This design was run with modified .lib files in place of the original ASAP7 PDK's. Gate delays, capacitances and power were changed (see the excerpt below), so these are not the results of the original ASAP7. The PDK's .lef, .gds and wire RC files are unchanged.

**src/rtl/nlms_weight_update.sv**
```systemverilog
// Serial NLMS weight update for the 32-tap adaptive FIR: one tap per clock, w_k += mu*e*x_k/n.
// Optional leakage term enabled by defining NLMS_LEAKAGE_EN.
module nlms_weight_update #(
    parameter int unsigned NTAPS    = 32,
    parameter int unsigned MU_SHIFT = 4
`ifdef NLMS_LEAKAGE_EN
    ,
    parameter int unsigned LEAK_SHIFT = 10
`endif
) (
    input  logic         clk,
    input  logic         rst,
    input  logic         start,
    input  logic [13:0]  e,
    input  logic [31:0]  n,
    input  logic [447:0] reff_bus,
    input  logic         wclr,
    output logic         busy,
    output logic         done,
    output logic [511:0] weight_out
);

    typedef enum logic [1:0] {StIdle, StNorm, StUpdate, StDone} state_e;

    state_e      state_q, state_d;
    logic [13:0] e_q, e_d;
    logic [31:0] n_q, n_d;
    logic [5:0]  sh_q, sh_d;
    logic [4:0]  k_q, k_d;
    logic        busy_q, busy_d;
    logic        done_q, done_d;
    logic [15:0] weight_q [NTAPS];
    logic [15:0] weight_d [NTAPS];

    logic [13:0]        x_arr [NTAPS];
    logic [13:0]        x_cur;
    logic [15:0]        w_cur;
    logic [4:0]         lead;
    logic signed [27:0] prod;
    logic signed [42:0] delta;
    logic signed [43:0] sum;
    logic [15:0]        w_new;
`ifdef NLMS_LEAKAGE_EN
    logic signed [15:0] leak;
`endif

    for (genvar i = 0; i < NTAPS; i++) begin : g_unpack
        assign x_arr[i]                = reff_bus[14*i +: 14];
        assign weight_out[16*i +: 16] = weight_q[i];
    end

    assign x_cur = x_arr[k_q];
    assign w_cur = weight_q[k_q];
    assign busy  = busy_q;
    assign done  = done_q;

    // Leading-one position of the energy stands in for 1/n.
    always_comb begin
        lead = '0;
        for (int i = 0; i < 32; i++) begin
            if (n_q[i]) lead = 5'(i);
        end
    end

    always_comb begin
        prod  = $signed(e_q) * $signed(x_cur);
        delta = $signed({prod, 15'd0}) >>> sh_q;
        sum   = {{28{w_cur[15]}}, w_cur} + {delta[42], delta};
`ifdef NLMS_LEAKAGE_EN
        leak  = $signed(w_cur) >>> LEAK_SHIFT;
        sum   = sum - {{28{leak[15]}}, leak};
`endif
        if (sum > 44'sd32767) begin
            w_new = 16'h7fff;
        end else if (sum < -44'sd32768) begin
            w_new = 16'h8000;
        end else begin
            w_new = sum[15:0];
        end
    end

    always_comb begin
        state_d  = state_q;
        e_d      = e_q;
        n_d      = n_q;
        sh_d     = sh_q;
        k_d      = k_q;
        busy_d   = busy_q;
        done_d   = 1'b0;
        weight_d = weight_q;
        unique case (state_q)
            StIdle: begin
                if (start) begin
                    e_d     = e;
                    n_d     = n;
                    busy_d  = 1'b1;
                    state_d = StNorm;
                end else if (wclr) begin
                    for (int i = 0; i < NTAPS; i++) weight_d[i] = '0;
                end
            end
            StNorm: begin
                sh_d    = 6'(MU_SHIFT) + {1'b0, lead};
                k_d     = '0;
                state_d = StUpdate;
            end
            StUpdate: begin
                weight_d[k_q] = w_new;
                k_d           = k_q + 5'd1;
                if (k_q == 5'(NTAPS - 1)) begin
                    busy_d  = 1'b0;
                    done_d  = 1'b1;
                    state_d = StDone;
                end
            end
            StDone: begin
                state_d = StIdle;
            end
            default: state_d = StIdle;
        endcase
    end

    always_ff @(posedge clk) begin
        if (rst) begin
            state_q <= StIdle;
            e_q     <= '0;
            n_q     <= '0;
            sh_q    <= '0;
            k_q     <= '0;
            busy_q  <= 1'b0;
            done_q  <= 1'b0;
            for (int i = 0; i < NTAPS; i++) weight_q[i] <= '0;
        end else begin
            state_q  <= state_d;
            e_q      <= e_d;
            n_q      <= n_d;
            sh_q     <= sh_d;
            k_q      <= k_d;
            busy_q   <= busy_d;
            done_q   <= done_d;
            weight_q <= weight_d;
        end
    end

endmodule
```
**config.mk**
```make
export PLATFORM = asap7
export DESIGN_NAME = nlms_weight_update
export DESIGN_NICKNAME = d
export VERILOG_FILES = /design/src/rtl/nlms_weight_update.sv
export SDC_FILE = /design/constraint.sdc
export NUM_CORES = 2
export LEC_CHECK = 0
export BC_NLDM_LIB_FILES = /design/modified/asap7sc7p5t_AO_RVT_FF_nldm_211120.lib /design/modified/asap7sc7p5t_INVBUF_RVT_FF_nldm_220122.lib /design/modified/asap7sc7p5t_OA_RVT_FF_nldm_211120.lib /design/modified/asap7sc7p5t_SIMPLE_RVT_FF_nldm_211120.lib /design/modified/asap7sc7p5t_SEQ_RVT_FF_nldm_220123.lib
export CAP_MARGIN = 25
export CORE_ASPECT_RATIO = 0.7
export CORE_MARGIN = 0.5
export CORE_UTILIZATION = 50
export CORNER = BC
export CTS_CLUSTER_DIAMETER = 15
export DETAILED_ROUTE_END_ITERATION = 16
export DONT_BUFFER_PORTS = 1
export MAX_ROUTING_LAYER = M5
export PLACE_DENSITY = 0.67
export REMOVE_ABC_BUFFERS = 1
export SYNTH_ARGS = -nofsm -noshare
export SYNTH_HDL_FRONTEND = slang
export SYNTH_SLANG_ARGS = --single-unit
export TNS_END_PERCENT = 1
```
**constraint.sdc**
```tcl
# times in ps, capacitances in fF
create_clock -name clk -period 2090 [get_ports clk]
set_input_delay 627 -clock clk [delete_from_list [all_inputs] [get_ports clk]]
set_output_delay 627 -clock clk [all_outputs]
set_load 1 [all_outputs]
```
**asap7_excerpts/config.mk**
```make
# Excerpt of asap7/config.mk
# A value set with ?= is a default, which the design's own settings replace.
export DONT_USE_CELLS          = *x1p*_ASAP7* *xp*_ASAP7*
export DONT_USE_CELLS          += SDF* ICG*
export IO_PLACER_H             ?= M4
export IO_PLACER_V             ?= M5
export PLACE_DENSITY ?= 0.60
export MIN_ROUTING_LAYER       ?= M2
export MIN_CLK_ROUTING_LAYER   ?= M4
export MAX_ROUTING_LAYER       ?= M7
```
**asap7_excerpts/tech.lef**
```lef
# Excerpt of asap7/lef/asap7_tech_1x_201209.lef
LAYER M1
  TYPE ROUTING ;
  DIRECTION VERTICAL ;
  PITCH 0.036 ;
  WIDTH 0.018 ;
END M1
LAYER M2
  TYPE ROUTING ;
  DIRECTION HORIZONTAL ;
  WIDTH 0.018 ;
  PITCH 0.045 0.036 ;
END M2
LAYER M3
  TYPE ROUTING ;
  DIRECTION VERTICAL ;
  PITCH 0.036 ;
  WIDTH 0.018 ;
END M3
LAYER M4
  TYPE ROUTING ;
  DIRECTION HORIZONTAL ;
  PITCH 0.048 ;
  WIDTH 0.024 ;
END M4
LAYER M5
  TYPE ROUTING ;
  DIRECTION VERTICAL ;
  PITCH 0.048 ;
  WIDTH 0.024 ;
END M5
LAYER M6
  TYPE ROUTING ;
  DIRECTION HORIZONTAL ;
  PITCH 0.064 ;
  WIDTH 0.032 ;
END M6
LAYER M7
  TYPE ROUTING ;
  DIRECTION VERTICAL ;
  PITCH 0.064 ;
  WIDTH 0.032 ;
  TYPE ROUTING ;
  DIRECTION VERTICAL ;
END M7
# Excerpt of asap7/lef/asap7sc7p5t_28_R_1x_220121a.lef
SITE asap7sc7p5t
  CLASS CORE ;
  SIZE 0.054 BY 0.270 ;
END asap7sc7p5t
```
**asap7_excerpts/setRC.tcl**
```tcl
# Excerpt of asap7/setRC.tcl
# kohm/um and fF/um, for estimates until the routed wires are extracted.
set_layer_rc -layer M2 -resistance 4.62311E-02 -capacitance 1.84542E-01
set_layer_rc -layer M3 -resistance 3.63251E-02 -capacitance 1.53955E-01
set_layer_rc -layer M4 -resistance 2.03083E-02 -capacitance 1.89434E-01
set_layer_rc -layer M5 -resistance 1.93005E-02 -capacitance 1.71593E-01
set_layer_rc -layer M6 -resistance 1.18619E-02 -capacitance 1.76146E-01
set_layer_rc -layer M7 -resistance 1.25311E-02 -capacitance 1.47030E-01
set_wire_rc -signal -resistance 3.23151E-02 -capacitance 1.73323E-01
set_wire_rc -clock -resistance 5.13971E-02 -capacitance 1.44549E-01
```
**asap7_excerpts/modified/cells.lib**
```liberty
/* modified .lib: these are not the original PDK's values */
/* Excerpt of the modified library that the flow read. It holds, for a selection of cell families,
   the type with the most total area after synthesis. It also covers part of the worst setup path
   after synthesis. Delay tables are given for some arcs of that path, cut to the rows and columns
   near its slews and loads. Of an arc's conditions, only those that set its delay on the path are
   kept. Further tables are examples, with their first few index points only. All files have the
   units and conditions of the first. Everything else is left out. */
/* /design/modified/asap7sc7p5t_AO_RVT_FF_nldm_211120.lib (modified) */
library (asap7sc7p5t_AO_RVT_FF_nldm_211120) {
  delay_model : table_lookup;
  capacitive_load_unit (1,ff);
  leakage_power_unit : "1pW";
  time_unit : "1ps";
  voltage_unit : "1V";
  input_threshold_pct_fall : 50;
  input_threshold_pct_rise : 50;
  nom_voltage : 0.77;
  output_threshold_pct_fall : 50;
  output_threshold_pct_rise : 50;
  slew_lower_threshold_pct_fall : 10;
  slew_lower_threshold_pct_rise : 10;
  slew_upper_threshold_pct_fall : 90;
  slew_upper_threshold_pct_rise : 90;
  lu_table_template (delay_template_7x7_x1) {
    variable_1 : input_net_transition;
    variable_2 : total_output_net_capacitance;
  }
  cell (AO21x1_ASAP7_75t_R) {
    area : 0.08748;
    leakage_power () {
      value : 95.9577;
    }
    pin (Y) {
      direction : output;
      function : "(A1 * A2) + (B)";
      timing () {
        related_pin : "A1";
        timing_sense : positive_unate;
        timing_type : combinational;
        cell_rise (delay_template_7x7_x1) {
          index_1 ("5, 10, 20");
          index_2 ("0.72, 1.44, 2.88");
          values ( \
            "13.413, 15.8874, 20.3195", \
            "14.3681, 16.8465, 21.2727", \
            "15.9493, 18.4731, 22.9464" \
          );
        }
      }
    }
    pin (A1) {
      direction : input;
      capacitance : 0.663409;
    }
    pin (A2) {
      direction : input;
      capacitance : 0.678565;
    }
    pin (B) {
      direction : input;
      capacitance : 0.678875;
    }
  }
}
/* /design/modified/asap7sc7p5t_INVBUF_RVT_FF_nldm_220122.lib (modified) */
library (asap7sc7p5t_INVBUF_RVT_FF_nldm_211120) {
  lu_table_template (delay_template_7x7_x1) {
    variable_1 : input_net_transition;
    variable_2 : total_output_net_capacitance;
  }
  cell (BUFx2_ASAP7_75t_R) {
    area : 0.0729;
    leakage_power () {
      value : 47.8382;
    }
    pin (Y) {
      direction : output;
      function : "A";
      timing () {
        related_pin : "A";
        timing_sense : positive_unate;
        timing_type : combinational;
        cell_rise (delay_template_7x7_x1) {
          index_1 ("40, 80");
          index_2 ("5.76, 11.52");
          values ( \
            "24.5616, 31.61", \
            "29.0738, 36.0699" \
          );
        }
      }
    }
    pin (A) {
      direction : input;
      capacitance : 0.473174;
    }
  }
  cell (INVx1_ASAP7_75t_R) {
    area : 0.04374;
    leakage_power () {
      value : 29.0284;
    }
    pin (Y) {
      direction : output;
      function : "!A";
      timing () {
        related_pin : "A";
        timing_sense : negative_unate;
        timing_type : combinational;
        cell_rise (delay_template_7x7_x1) {
          index_1 ("10, 20, 40");
          index_2 ("1.44, 2.88, 5.76");
          values ( \
            "9.03558, 12.9658, 20.7934", \
            "11.9012, 16.5565, 24.3882", \
            "15.8478, 22.0839, 31.5269" \
          );
        }
      }
    }
    pin (A) {
      direction : input;
      capacitance : 0.55381;
    }
  }
}
/* /design/modified/asap7sc7p5t_OA_RVT_FF_nldm_211120.lib (modified) */
library (asap7sc7p5t_OA_RVT_FF_nldm_211120) {
  lu_table_template (delay_template_7x7_x1) {
    variable_1 : input_net_transition;
    variable_2 : total_output_net_capacitance;
  }
  power_lut_template (power_template_7x7_x1) {
    variable_1 : input_transition_time;
    variable_2 : total_output_net_capacitance;
  }
  cell (OA211x2_ASAP7_75t_R) {
    area : 0.11664;
    leakage_power () {
      value : 127.449;
    }
    pin (Y) {
      direction : output;
      function : "(A1 * B * C) + (A2 * B * C)";
      internal_power () {
        related_pin : "C";
        when : "(!A1 * A2 * B)";
        rise_power (power_template_7x7_x1) {
          index_1 ("5, 10");
          index_2 ("1.44, 2.88, 5.76");
          values ( \
            "0.239452, 0.245712, 0.255347", \
            "0.237232, 0.24328, 0.252997" \
          );
        }
      }
    }
    pin (A1) {
      direction : input;
      capacitance : 0.606106;
    }
    pin (A2) {
      direction : input;
      capacitance : 0.638869;
    }
    pin (B) {
      direction : input;
      capacitance : 0.489459;
    }
    pin (C) {
      direction : input;
      capacitance : 0.500932;
    }
  }
  cell (OA22x2_ASAP7_75t_R) {
    area : 0.1458;
    pin (Y) {
      direction : output;
      function : "(A1 * B1) + (A1 * B2) + (A2 * B1) + (A2 * B2)";
      timing () {
        related_pin : "B2";
        timing_sense : positive_unate;
        timing_type : combinational;
        when : "(A1 * A2 * !B1)";
        cell_fall (delay_template_7x7_x1) {
          index_1 ("5, 10, 20");
          index_2 ("1.44, 2.88, 5.76");
          values ( \
            "21.472, 24.3301, 29.0648", \
            "23.0615, 25.927, 30.6668", \
            "26.6842, 29.5331, 34.2256" \
          );
        }
      }
    }
    pin (A1) {
      direction : input;
      capacitance : 0.684112;
    }
    pin (A2) {
      direction : input;
      capacitance : 0.727542;
    }
    pin (B1) {
      direction : input;
      capacitance : 0.630787;
    }
    pin (B2) {
      direction : input;
      capacitance : 0.692391;
    }
  }
}
/* /design/modified/asap7sc7p5t_SIMPLE_RVT_FF_nldm_211120.lib (modified) */
library (asap7sc7p5t_SIMPLE_RVT_FF_nldm_250407) {
  lu_table_template (delay_template_7x7) {
    variable_1 : input_net_transition;
    variable_2 : total_output_net_capacitance;
  }
  power_lut_template (power_template_7x7) {
    variable_1 : input_transition_time;
    variable_2 : total_output_net_capacitance;
  }
  cell (AND2x2_ASAP7_75t_R) {
    area : 0.08748;
    cell_leakage_power : 71.2838;
    leakage_power () {
      value : 71.2838;
    }
    pin (Y) {
      direction : output;
      function : "(A * B)";
    }
    pin (A) {
      direction : input;
      capacitance : 0.571182;
    }
    pin (B) {
      direction : input;
      capacitance : 0.582781;
    }
  }
  cell (AND5x1_ASAP7_75t_R) {
    area : 0.11664;
    pin (Y) {
      direction : output;
      function : "(A * B * C * D * E)";
      timing () {
        related_pin : "D";
        timing_sense : positive_unate;
        timing_type : combinational;
        cell_rise (delay_template_7x7) {
          index_1 ("5, 10");
          index_2 ("5.76, 11.52, 23.04");
          values ( \
            "44.6352, 61.1894, 92.8761", \
            "45.43, 62.0004, 93.7034" \
          );
        }
      }
    }
    pin (A) {
      direction : input;
      capacitance : 0.571439;
    }
    pin (B) {
      direction : input;
      capacitance : 0.526249;
    }
    pin (C) {
      direction : input;
      capacitance : 0.524822;
    }
    pin (D) {
      direction : input;
      capacitance : 0.524497;
    }
    pin (E) {
      direction : input;
      capacitance : 0.566009;
    }
  }
  cell (FAx1_ASAP7_75t_R) {
    area : 0.20412;
    cell_leakage_power : 158.519;
    leakage_power () {
      value : 158.519;
    }
    pin (CON) {
      direction : output;
      function : "(!A * !B) + (!A * !CI) + (!B * !CI)";
    }
    pin (SN) {
      direction : output;
      function : "(A * B * !CI) + (A * !B * CI) + (!A * B * CI) + (!A * !B * !CI)";
      timing () {
        related_pin : "CON";
        timing_sense : negative_unate;
        timing_type : combinational_fall;
        when : "(A * B * !CI)";
        cell_fall (delay_template_7x7) {
          index_1 ("20, 40");
          index_2 ("0.72, 1.44");
          values ( \
            "10.2252, 12.9999", \
            "12.8605, 16.5859" \
          );
        }
      }
    }
    pin (A) {
      direction : input;
      capacitance : 1.85938;
    }
    pin (B) {
      direction : input;
      capacitance : 2.0402;
    }
    pin (CI) {
      direction : input;
      capacitance : 1.50267;
    }
  }
  cell (NAND2x1_ASAP7_75t_R) {
    area : 0.08748;
    cell_leakage_power : 43.8137;
    leakage_power () {
      value : 43.8137;
    }
    pin (Y) {
      direction : output;
      function : "(!A) + (!B)";
      timing () {
        related_pin : "B";
        timing_sense : negative_unate;
        timing_type : combinational;
        cell_rise (delay_template_7x7) {
          index_1 ("5, 10, 20");
          index_2 ("5.76, 11.52");
          values ( \
            "18.3656, 32.3288", \
            "19.8991, 33.907", \
            "23.0169, 37.0755" \
          );
        }
      }
    }
    pin (A) {
      direction : input;
      capacitance : 1.06819;
    }
    pin (B) {
      direction : input;
      capacitance : 1.06974;
    }
  }
  cell (NOR2x1_ASAP7_75t_R) {
    area : 0.08748;
    cell_leakage_power : 31.6523;
    leakage_power () {
      value : 31.6523;
    }
    pin (Y) {
      direction : output;
      function : "(!A * !B)";
      timing () {
        related_pin : "A";
        timing_sense : negative_unate;
        timing_type : combinational;
        cell_rise (delay_template_7x7) {
          index_1 ("5, 10");
          index_2 ("0.72, 1.44, 2.88");
          values ( \
            "5.76612, 7.3715, 10.5114", \
            "6.80184, 8.45846, 11.6141" \
          );
        }
      }
      internal_power () {
        related_pin : "B";
        rise_power (power_template_7x7) {
          index_1 ("5, 10, 20");
          index_2 ("0.72, 1.44, 2.88");
          values ( \
            "0.472049, 0.482958, 0.491732", \
            "0.45992, 0.468967, 0.48089", \
            "0.457777, 0.462367, 0.469971" \
          );
        }
      }
    }
    pin (A) {
      direction : input;
      capacitance : 1.1766;
    }
    pin (B) {
      direction : input;
      capacitance : 1.19253;
    }
  }
  cell (OR2x2_ASAP7_75t_R) {
    area : 0.08748;
    cell_leakage_power : 56.6035;
    leakage_power () {
      value : 56.6035;
    }
    pin (Y) {
      direction : output;
      function : "(A) + (B)";
      timing () {
        related_pin : "B";
        timing_sense : positive_unate;
        timing_type : combinational;
        cell_fall (delay_template_7x7) {
          index_1 ("5, 10, 20");
          index_2 ("1.44, 2.88");
          values ( \
            "19.3078, 22.22", \
            "21.0817, 23.9991", \
            "24.6864, 27.5875" \
          );
        }
      }
    }
    pin (A) {
      direction : input;
      capacitance : 0.539672;
    }
    pin (B) {
      direction : input;
      capacitance : 0.537719;
    }
  }
  cell (XNOR2x2_ASAP7_75t_R) {
    area : 0.16038;
    cell_leakage_power : 97.25;
    leakage_power () {
      value : 97.25;
    }
    pin (Y) {
      direction : output;
      function : "(A * B) + (!A * !B)";
    }
    pin (A) {
      direction : input;
      capacitance : 0.844147;
    }
    pin (B) {
      direction : input;
      capacitance : 0.791185;
    }
  }
  cell (XOR2x2_ASAP7_75t_R) {
    area : 0.16038;
    pin (Y) {
      direction : output;
      function : "(A * !B) + (!A * B)";
      timing () {
        related_pin : "B";
        timing_sense : non_unate;
        timing_type : combinational;
        cell_rise (delay_template_7x7) {
          index_1 ("10, 20");
          index_2 ("1.44, 2.88");
          values ( \
            "29.7088, 32.7808", \
            "33.1722, 36.2416" \
          );
        }
      }
    }
    pin (A) {
      direction : input;
      capacitance : 0.776744;
    }
    pin (B) {
      direction : input;
      capacitance : 0.843757;
    }
  }
}
/* /design/modified/asap7sc7p5t_SEQ_RVT_FF_nldm_220123.lib (modified) */
library (asap7sc7p5t_SEQ_RVT_FF_nldm_220123) {
  lu_table_template (delay_template_7x7) {
    variable_1 : input_net_transition;
    variable_2 : total_output_net_capacitance;
  }
  power_lut_template (passive_power_template_7x1) {
    variable_1 : input_transition_time;
  }
  cell (DFFHQNx1_ASAP7_75t_R) {
    area : 0.2916;
    leakage_power () {
      value : 116.037;
    }
    pin (QN) {
      direction : output;
      function : "IQN";
      timing () {
        related_pin : "CLK";
        timing_sense : non_unate;
        timing_type : rising_edge;
        cell_rise (delay_template_7x7) {
          index_1 ("5, 10");
          index_2 ("0.72, 1.44");
          values ( \
            "21.2656, 23.3643", \
            "22.2565, 24.3302" \
          );
        }
      }
    }
    pin (CLK) {
      direction : input;
      capacitance : 0.412388;
      internal_power () {
        when : "(!D * !QN)";
        fall_power (passive_power_template_7x1) {
          index_1 ("5, 10, 20");
          values ( \
            "0.540154, 0.535794, 0.531913" \
          );
        }
      }
    }
    pin (D) {
      direction : input;
      capacitance : 0.490866;
    }
    ff (IQN,IQNN) {
      clocked_on : "CLK";
      next_state : "!D";
    }
  }
}
```
(results with the modified .lib)
**The excerpt's cells in the synthesized netlist**

Instances and area:

| cell type | number | area (um^2) |
|---|---|---|
| DFFHQNx1 | 572 | 166.795 |
| NOR2x1 | 709 | 62.023 |
| OA211x2 | 483 | 56.337 |
| NAND2x1 | 555 | 48.551 |
| INVx1 | 1019 | 44.571 |
| AO21x1 | 474 | 41.466 |
| FAx1 | 174 | 35.517 |
| BUFx2 | 448 | 32.659 |
| XNOR2x2 | 139 | 22.293 |
| AND2x2 | 188 | 16.446 |
| OR2x2 | 151 | 13.209 |
| XOR2x2 | 54 | 8.661 |
| AND5x1 | 17 | 1.983 |
| OA22x2 | 5 | 0.729 |
| other types (37) | 1645 | 192.791 |
| all cells | 6633 | 744.032 |

**Cell delays on the worst setup path before layout**

OpenSTA, ideal clock, no wires.

- Path type: input to register
- Input arrival: 627.0 ps

Arcs:

| cell type | pins | transitions | slew at the input (ps) | fanout | load capacitance (fF) | arc delay (ps) | arrival at the output (ps) |
|---|---|---|---|---|---|---|---|
| OR2x2 | B to Y | fall to fall | 0.0 | 1 | 0.48 | 15.6 | 642.6 |
| OA211x2 | B to Y | fall to fall | 7.0 | 1 | 0.69 | 28.1 | 670.7 |
| OA22x2 | B2 to Y | fall to fall | 10.7 | 1 | 0.49 | 21.4 | 692.1 |
| OA211x2 | C to Y | fall to fall | 7.2 | 1 | 1.07 | 30.9 | 723.0 |
| NAND2x1 | B to Y | fall to rise | 11.8 | 9 | 9.29 | 29.0 | 752.1 |
| BUFx2 | A to Y | rise to rise | 55.5 | 10 | 9.96 | 31.4 | 783.5 |
| OR2x2 | B to Y | rise to rise | 29.8 | 1 | 2.04 | 24.6 | 808.1 |
| FAx1 | B to SN | rise to fall | 12.0 | 1 | 2.04 | 41.5 | 849.7 |
| FAx1 | B to CON | fall to rise | 33.6 | 1 | 0.55 | 20.3 | 869.9 |
| FAx1 | CON to SN | rise to fall | 25.9 | 1 | 0.55 | 10.3 | 880.2 |
| INVx1 | A to Y | fall to rise | 19.8 | 1 | 1.86 | 13.2 | 893.4 |
| FAx1 | A to SN | rise to fall | 16.5 | 1 | 0.55 | 25.7 | 919.1 |
| [... 22 more ...] | - | - | - | - | - | - | - |
| AO31x2 | A2 to Y | fall to fall | 10.0 | 2 | 1.45 | 16.6 | 1484.5 |
| AO221x1 | B1 to Y | fall to fall | 7.7 | 5 | 4.03 | 32.0 | 1516.5 |
| AO221x1 | B1 to Y | fall to fall | 26.7 | 2 | 2.06 | 31.5 | 1548.0 |
| XOR2x2 | B to Y | fall to rise | 16.8 | 2 | 1.29 | 31.7 | 1579.8 |
| AND4x1 | C to Y | rise to rise | 10.3 | 1 | 0.52 | 22.1 | 1601.9 |
| AND5x1 | D to Y | rise to rise | 9.6 | 1 | 0.52 | 30.3 | 1632.2 |
| AND5x1 | C to Y | rise to rise | 11.7 | 6 | 3.47 | 38.3 | 1670.5 |
| BUFx3 | A to Y | rise to rise | 29.1 | 10 | 6.06 | 20.1 | 1690.6 |
| AND3x1 | B to Y | rise to rise | 14.1 | 1 | 0.52 | 18.5 | 1709.0 |
| AO221x1 | A2 to Y | rise to rise | 8.5 | 5 | 3.05 | 30.3 | 1739.3 |
| BUFx3 | A to Y | rise to rise | 24.9 | 10 | 6.63 | 19.9 | 1759.2 |
| AO21x1 | A1 to Y | rise to rise | 15.0 | 1 | 0.49 | 14.4 | 1773.6 |

- Data arrival time: 1773.6 ps
- Data required time: 2080.4 ps
- Setup slack: 306.8 ps

(results with the modified .lib)
==> qor.yml <==
cap_violations: 0
wl_m2_mm: 8.48
arrival_ps: 2053
synth-seq-cells: 572
slowest_stage: "FAx1"
cp-end-kind: "flip-flop"
slew_headroom_pct: 12.6
hold_viol_final: 0
finClkSkew_ps: 16.6
cts_tree: "done"
drt-initial-drc-count: 1797
netlist_top_cells_area: "DFFHQNx1, NOR2x1, OA211x2, NAND2x1, INVx1"
crit_path_max_incr_delay_ps: 103
layout-drive-gt1-share_pct: 29.8
dr_wl_m4_mm: 4.83
rsz0062_at_grt: "no"
crit_start: "reff_bus[87]"
num-fill-cells: 7779
cts-resized-gates: 0
netlist_instances: 6633
dp_hpwl_mm: 19.7
finalSetupViolations: 0
synth_cell_types: 51
drv_slew: 0
io_pins: 1012
fin_crit_sh_pct: 95.5
core_area_mm2: 0.00148
grt_pass1_vias: 51500
diodes: 0
synth.avg_cell_area_um2: 0.112
synthToLayoutAreaGrowth_pct: -1.23
rows: 119
syn_area_um2: 744
fin_cells: 6529
worstPathRequired_ps: 2147
hold_slack_ps: 25.4
wl_per_cell_um: 3.84
fp.dieW_um: 47.1
start_util_pct: 50.3
hold_path_class: "flip-flop to flip-flop"
synth_area_leader_cell: "DFFHQNx1"
drc: 0
clock_path_buffers: 3
path_delay_family: "simple AND/OR/NAND/NOR gates"
clockRootBuffer: "BUFx16f"
clock_sinks: 572
postCtsHoldBufs: 0
path_max_fanout: 32
grt_pass1_wl_mm: 34.3
synth_commonest_cells: "INVx1, NOR2x1, DFFHQNx1"
synth_async_sr_flop_share_pct: 0
clk_pin_slew_ps: 12
via_count: 62000
viasPerCell: 9.50
crit_path_frequent_cell: "XNOR2x2"
grt_remaining_overflow: 0
max_freq_ghz: 0.501
ir_worst_vdd_mv: 6.74
ys_seq_area_share_pct: 22.4
htreeDepth: 1
cts_made_buffers: 31
nets: 6882
m3WireLength_mm: 10.4
grtUsageTotal_pct: 23.6
post-cts-setup-buffer-count: 0
rr_startpoint: "k_q[1]"
synth_most_common_cell: "INVx1"
wl_mm: 25.1
grt_max_degree: 136
drtAntennaViolNets: 0
period_needed_ps: 1996
p_leak_nw: 453
ys_warn_count: 1
outcome: "completed"
min-delay-start: "weight_out[511]"
clk_latency_ps: 72
crit_buf_inv: 2
port_buffers: 0
path_class: "primary input to flip-flop"
p_per_area_mw_per_mm2: 5410
dieArea_mm2: 0.00157
startpoint_type: "primary input"
synth_top_area_share_pct: 22.4
routabilityCongestion: 0.797
dp.cells: 6474
dr.pass1.iters: 4
synth_top_flop_cell: "DFFHQNx1"
die_h_um: 33.3
tightest_slew_ps: 280
==> final timing paths <==
kind | end | slack [ps] | cells past startpoint
worst max-delay path | weight_out[208] | 94 | 39
worst min-delay path | weight_out[511] | 25 | 1
worst max register to register | weight_out[192] | 433 | 43
worst min register to register | weight_out[511] | 25 | 1
==> layout by cell type, fill, tap and decap left out, types with 21 or more instances in the layout <==
cell type	count
AND2x2	188
AND3x1	131
AND4x1	90
AO211x2	22
AO21x1	474
AO21x2	314
AO221x1	67
AO31x2	29
AO32x1	23
AOI211x1	23
AOI21x1	72
AOI221x1	24
AOI22x1	30
BUFx24	28
BUFx3	54
DFFHQNx1	570
FAx1	174
INVx1	1019
MAJx2	44
NAND2x1	555
NAND3x1	26
NOR2x1	709
NOR3x1	24
OA211x2	483
OA21x2	232
OA31x2	24
OA33x2	21
OAI21x1	61
OR2x2	151
OR3x1	142
OR4x1	97
XNOR2x2	139
XOR2x2	54
==> final cells by class <==
class | count | area (µm²) | share of cell area (%)
clock buffers | 46 | 15.1 | 2.06
clock inverters | 8 | 1.25 | 0.171
repair buffers | 67 | 7.32 | 0.996
well taps | 298 | 8.69 | 1.18
multi-input cells | 4515 | 491 | 66.8
flip-flops and latches | 572 | 167 | 22.7
inverters | 1023 | 44.9 | 6.11
==> metal layers <==
| layer | up-vias | part of all wire [%] | track usage [%] |
|---|---|---|---|
| M2 | 33500 | 34 | 42.9 |
| M3 | 6577 | 42 | 32.1 |
| M5 | 0 | 5.2 | 4.78 |
| M6 | 0 | 0 | - |
| M7 | - | 0 | - |
| M1 | 21000 | - | - |
| M4 | 1002 | 19 | 10.2 |
==> power breakdown <==
| part | switching (mW) | total [mW] | internal, mW |
|---|---|---|---|
| registers | 0.0176 | 0.332 | 0.314 |
| clock network | 0.134 | 0.307 | 0.172 |
| logic | 2.11 | 3.34 | 1.23 |
==> metrics by stage <==
stage	utilization (%)	TNS [ps]	cell area (µm²)	worst slack (ps)	total power, mW
after floorplan	-	-454230	702	-915	3.04
after global placement	48.5	0	717	83.4	3.59
after detailed placement	48.5	0	718	73.6	3.61
after CTS	49.6	0	735	140	3.91
after global routing	49.7	0	735	83.2	4.07
final	49.7	0	735	94.2	3.98
==> cells by family (layout without fill, tap and decap cells) <==
| logic type | after synthesis | after routing | share of synthesized area, % |
|---|---|---|---|
| AO/OA/AOI/OAI | 1946 | 1946 | 29.8 |
| flip-flops | 572 | 572 | 22.4 |
| XOR/XNOR | 196 | 196 | 4.23 |
| adder cells (fa/ha/maj) | 218 | 218 | 5.55 |
| AND/OR/NAND/NOR | 2155 | 2155 | 26.3 |
| buffers and inverters | 1546 | 1144 | 11.6 |
==> state kept, by name, summed over array words and instances, names as in the netlist <==
name / flops
busy: 1
state_q: 2
sh_q: 6
weight_out: 512
k_q: 5
e_q: 14
done: 1
n_q: 31
==> worst reg2reg max path, delay by kind of cell, from the launching register on <==
kind,cells,stage delay [ps]
and+or+nand+nor,18,677
AOI/OAI and AO/OA,9,296
xor gates and xnor gates,7,245
buffers and inverters,6,211
adders and majority gates,3,180
DFF,1,49
Note: power is estimated with default switching activity, not from simulation.
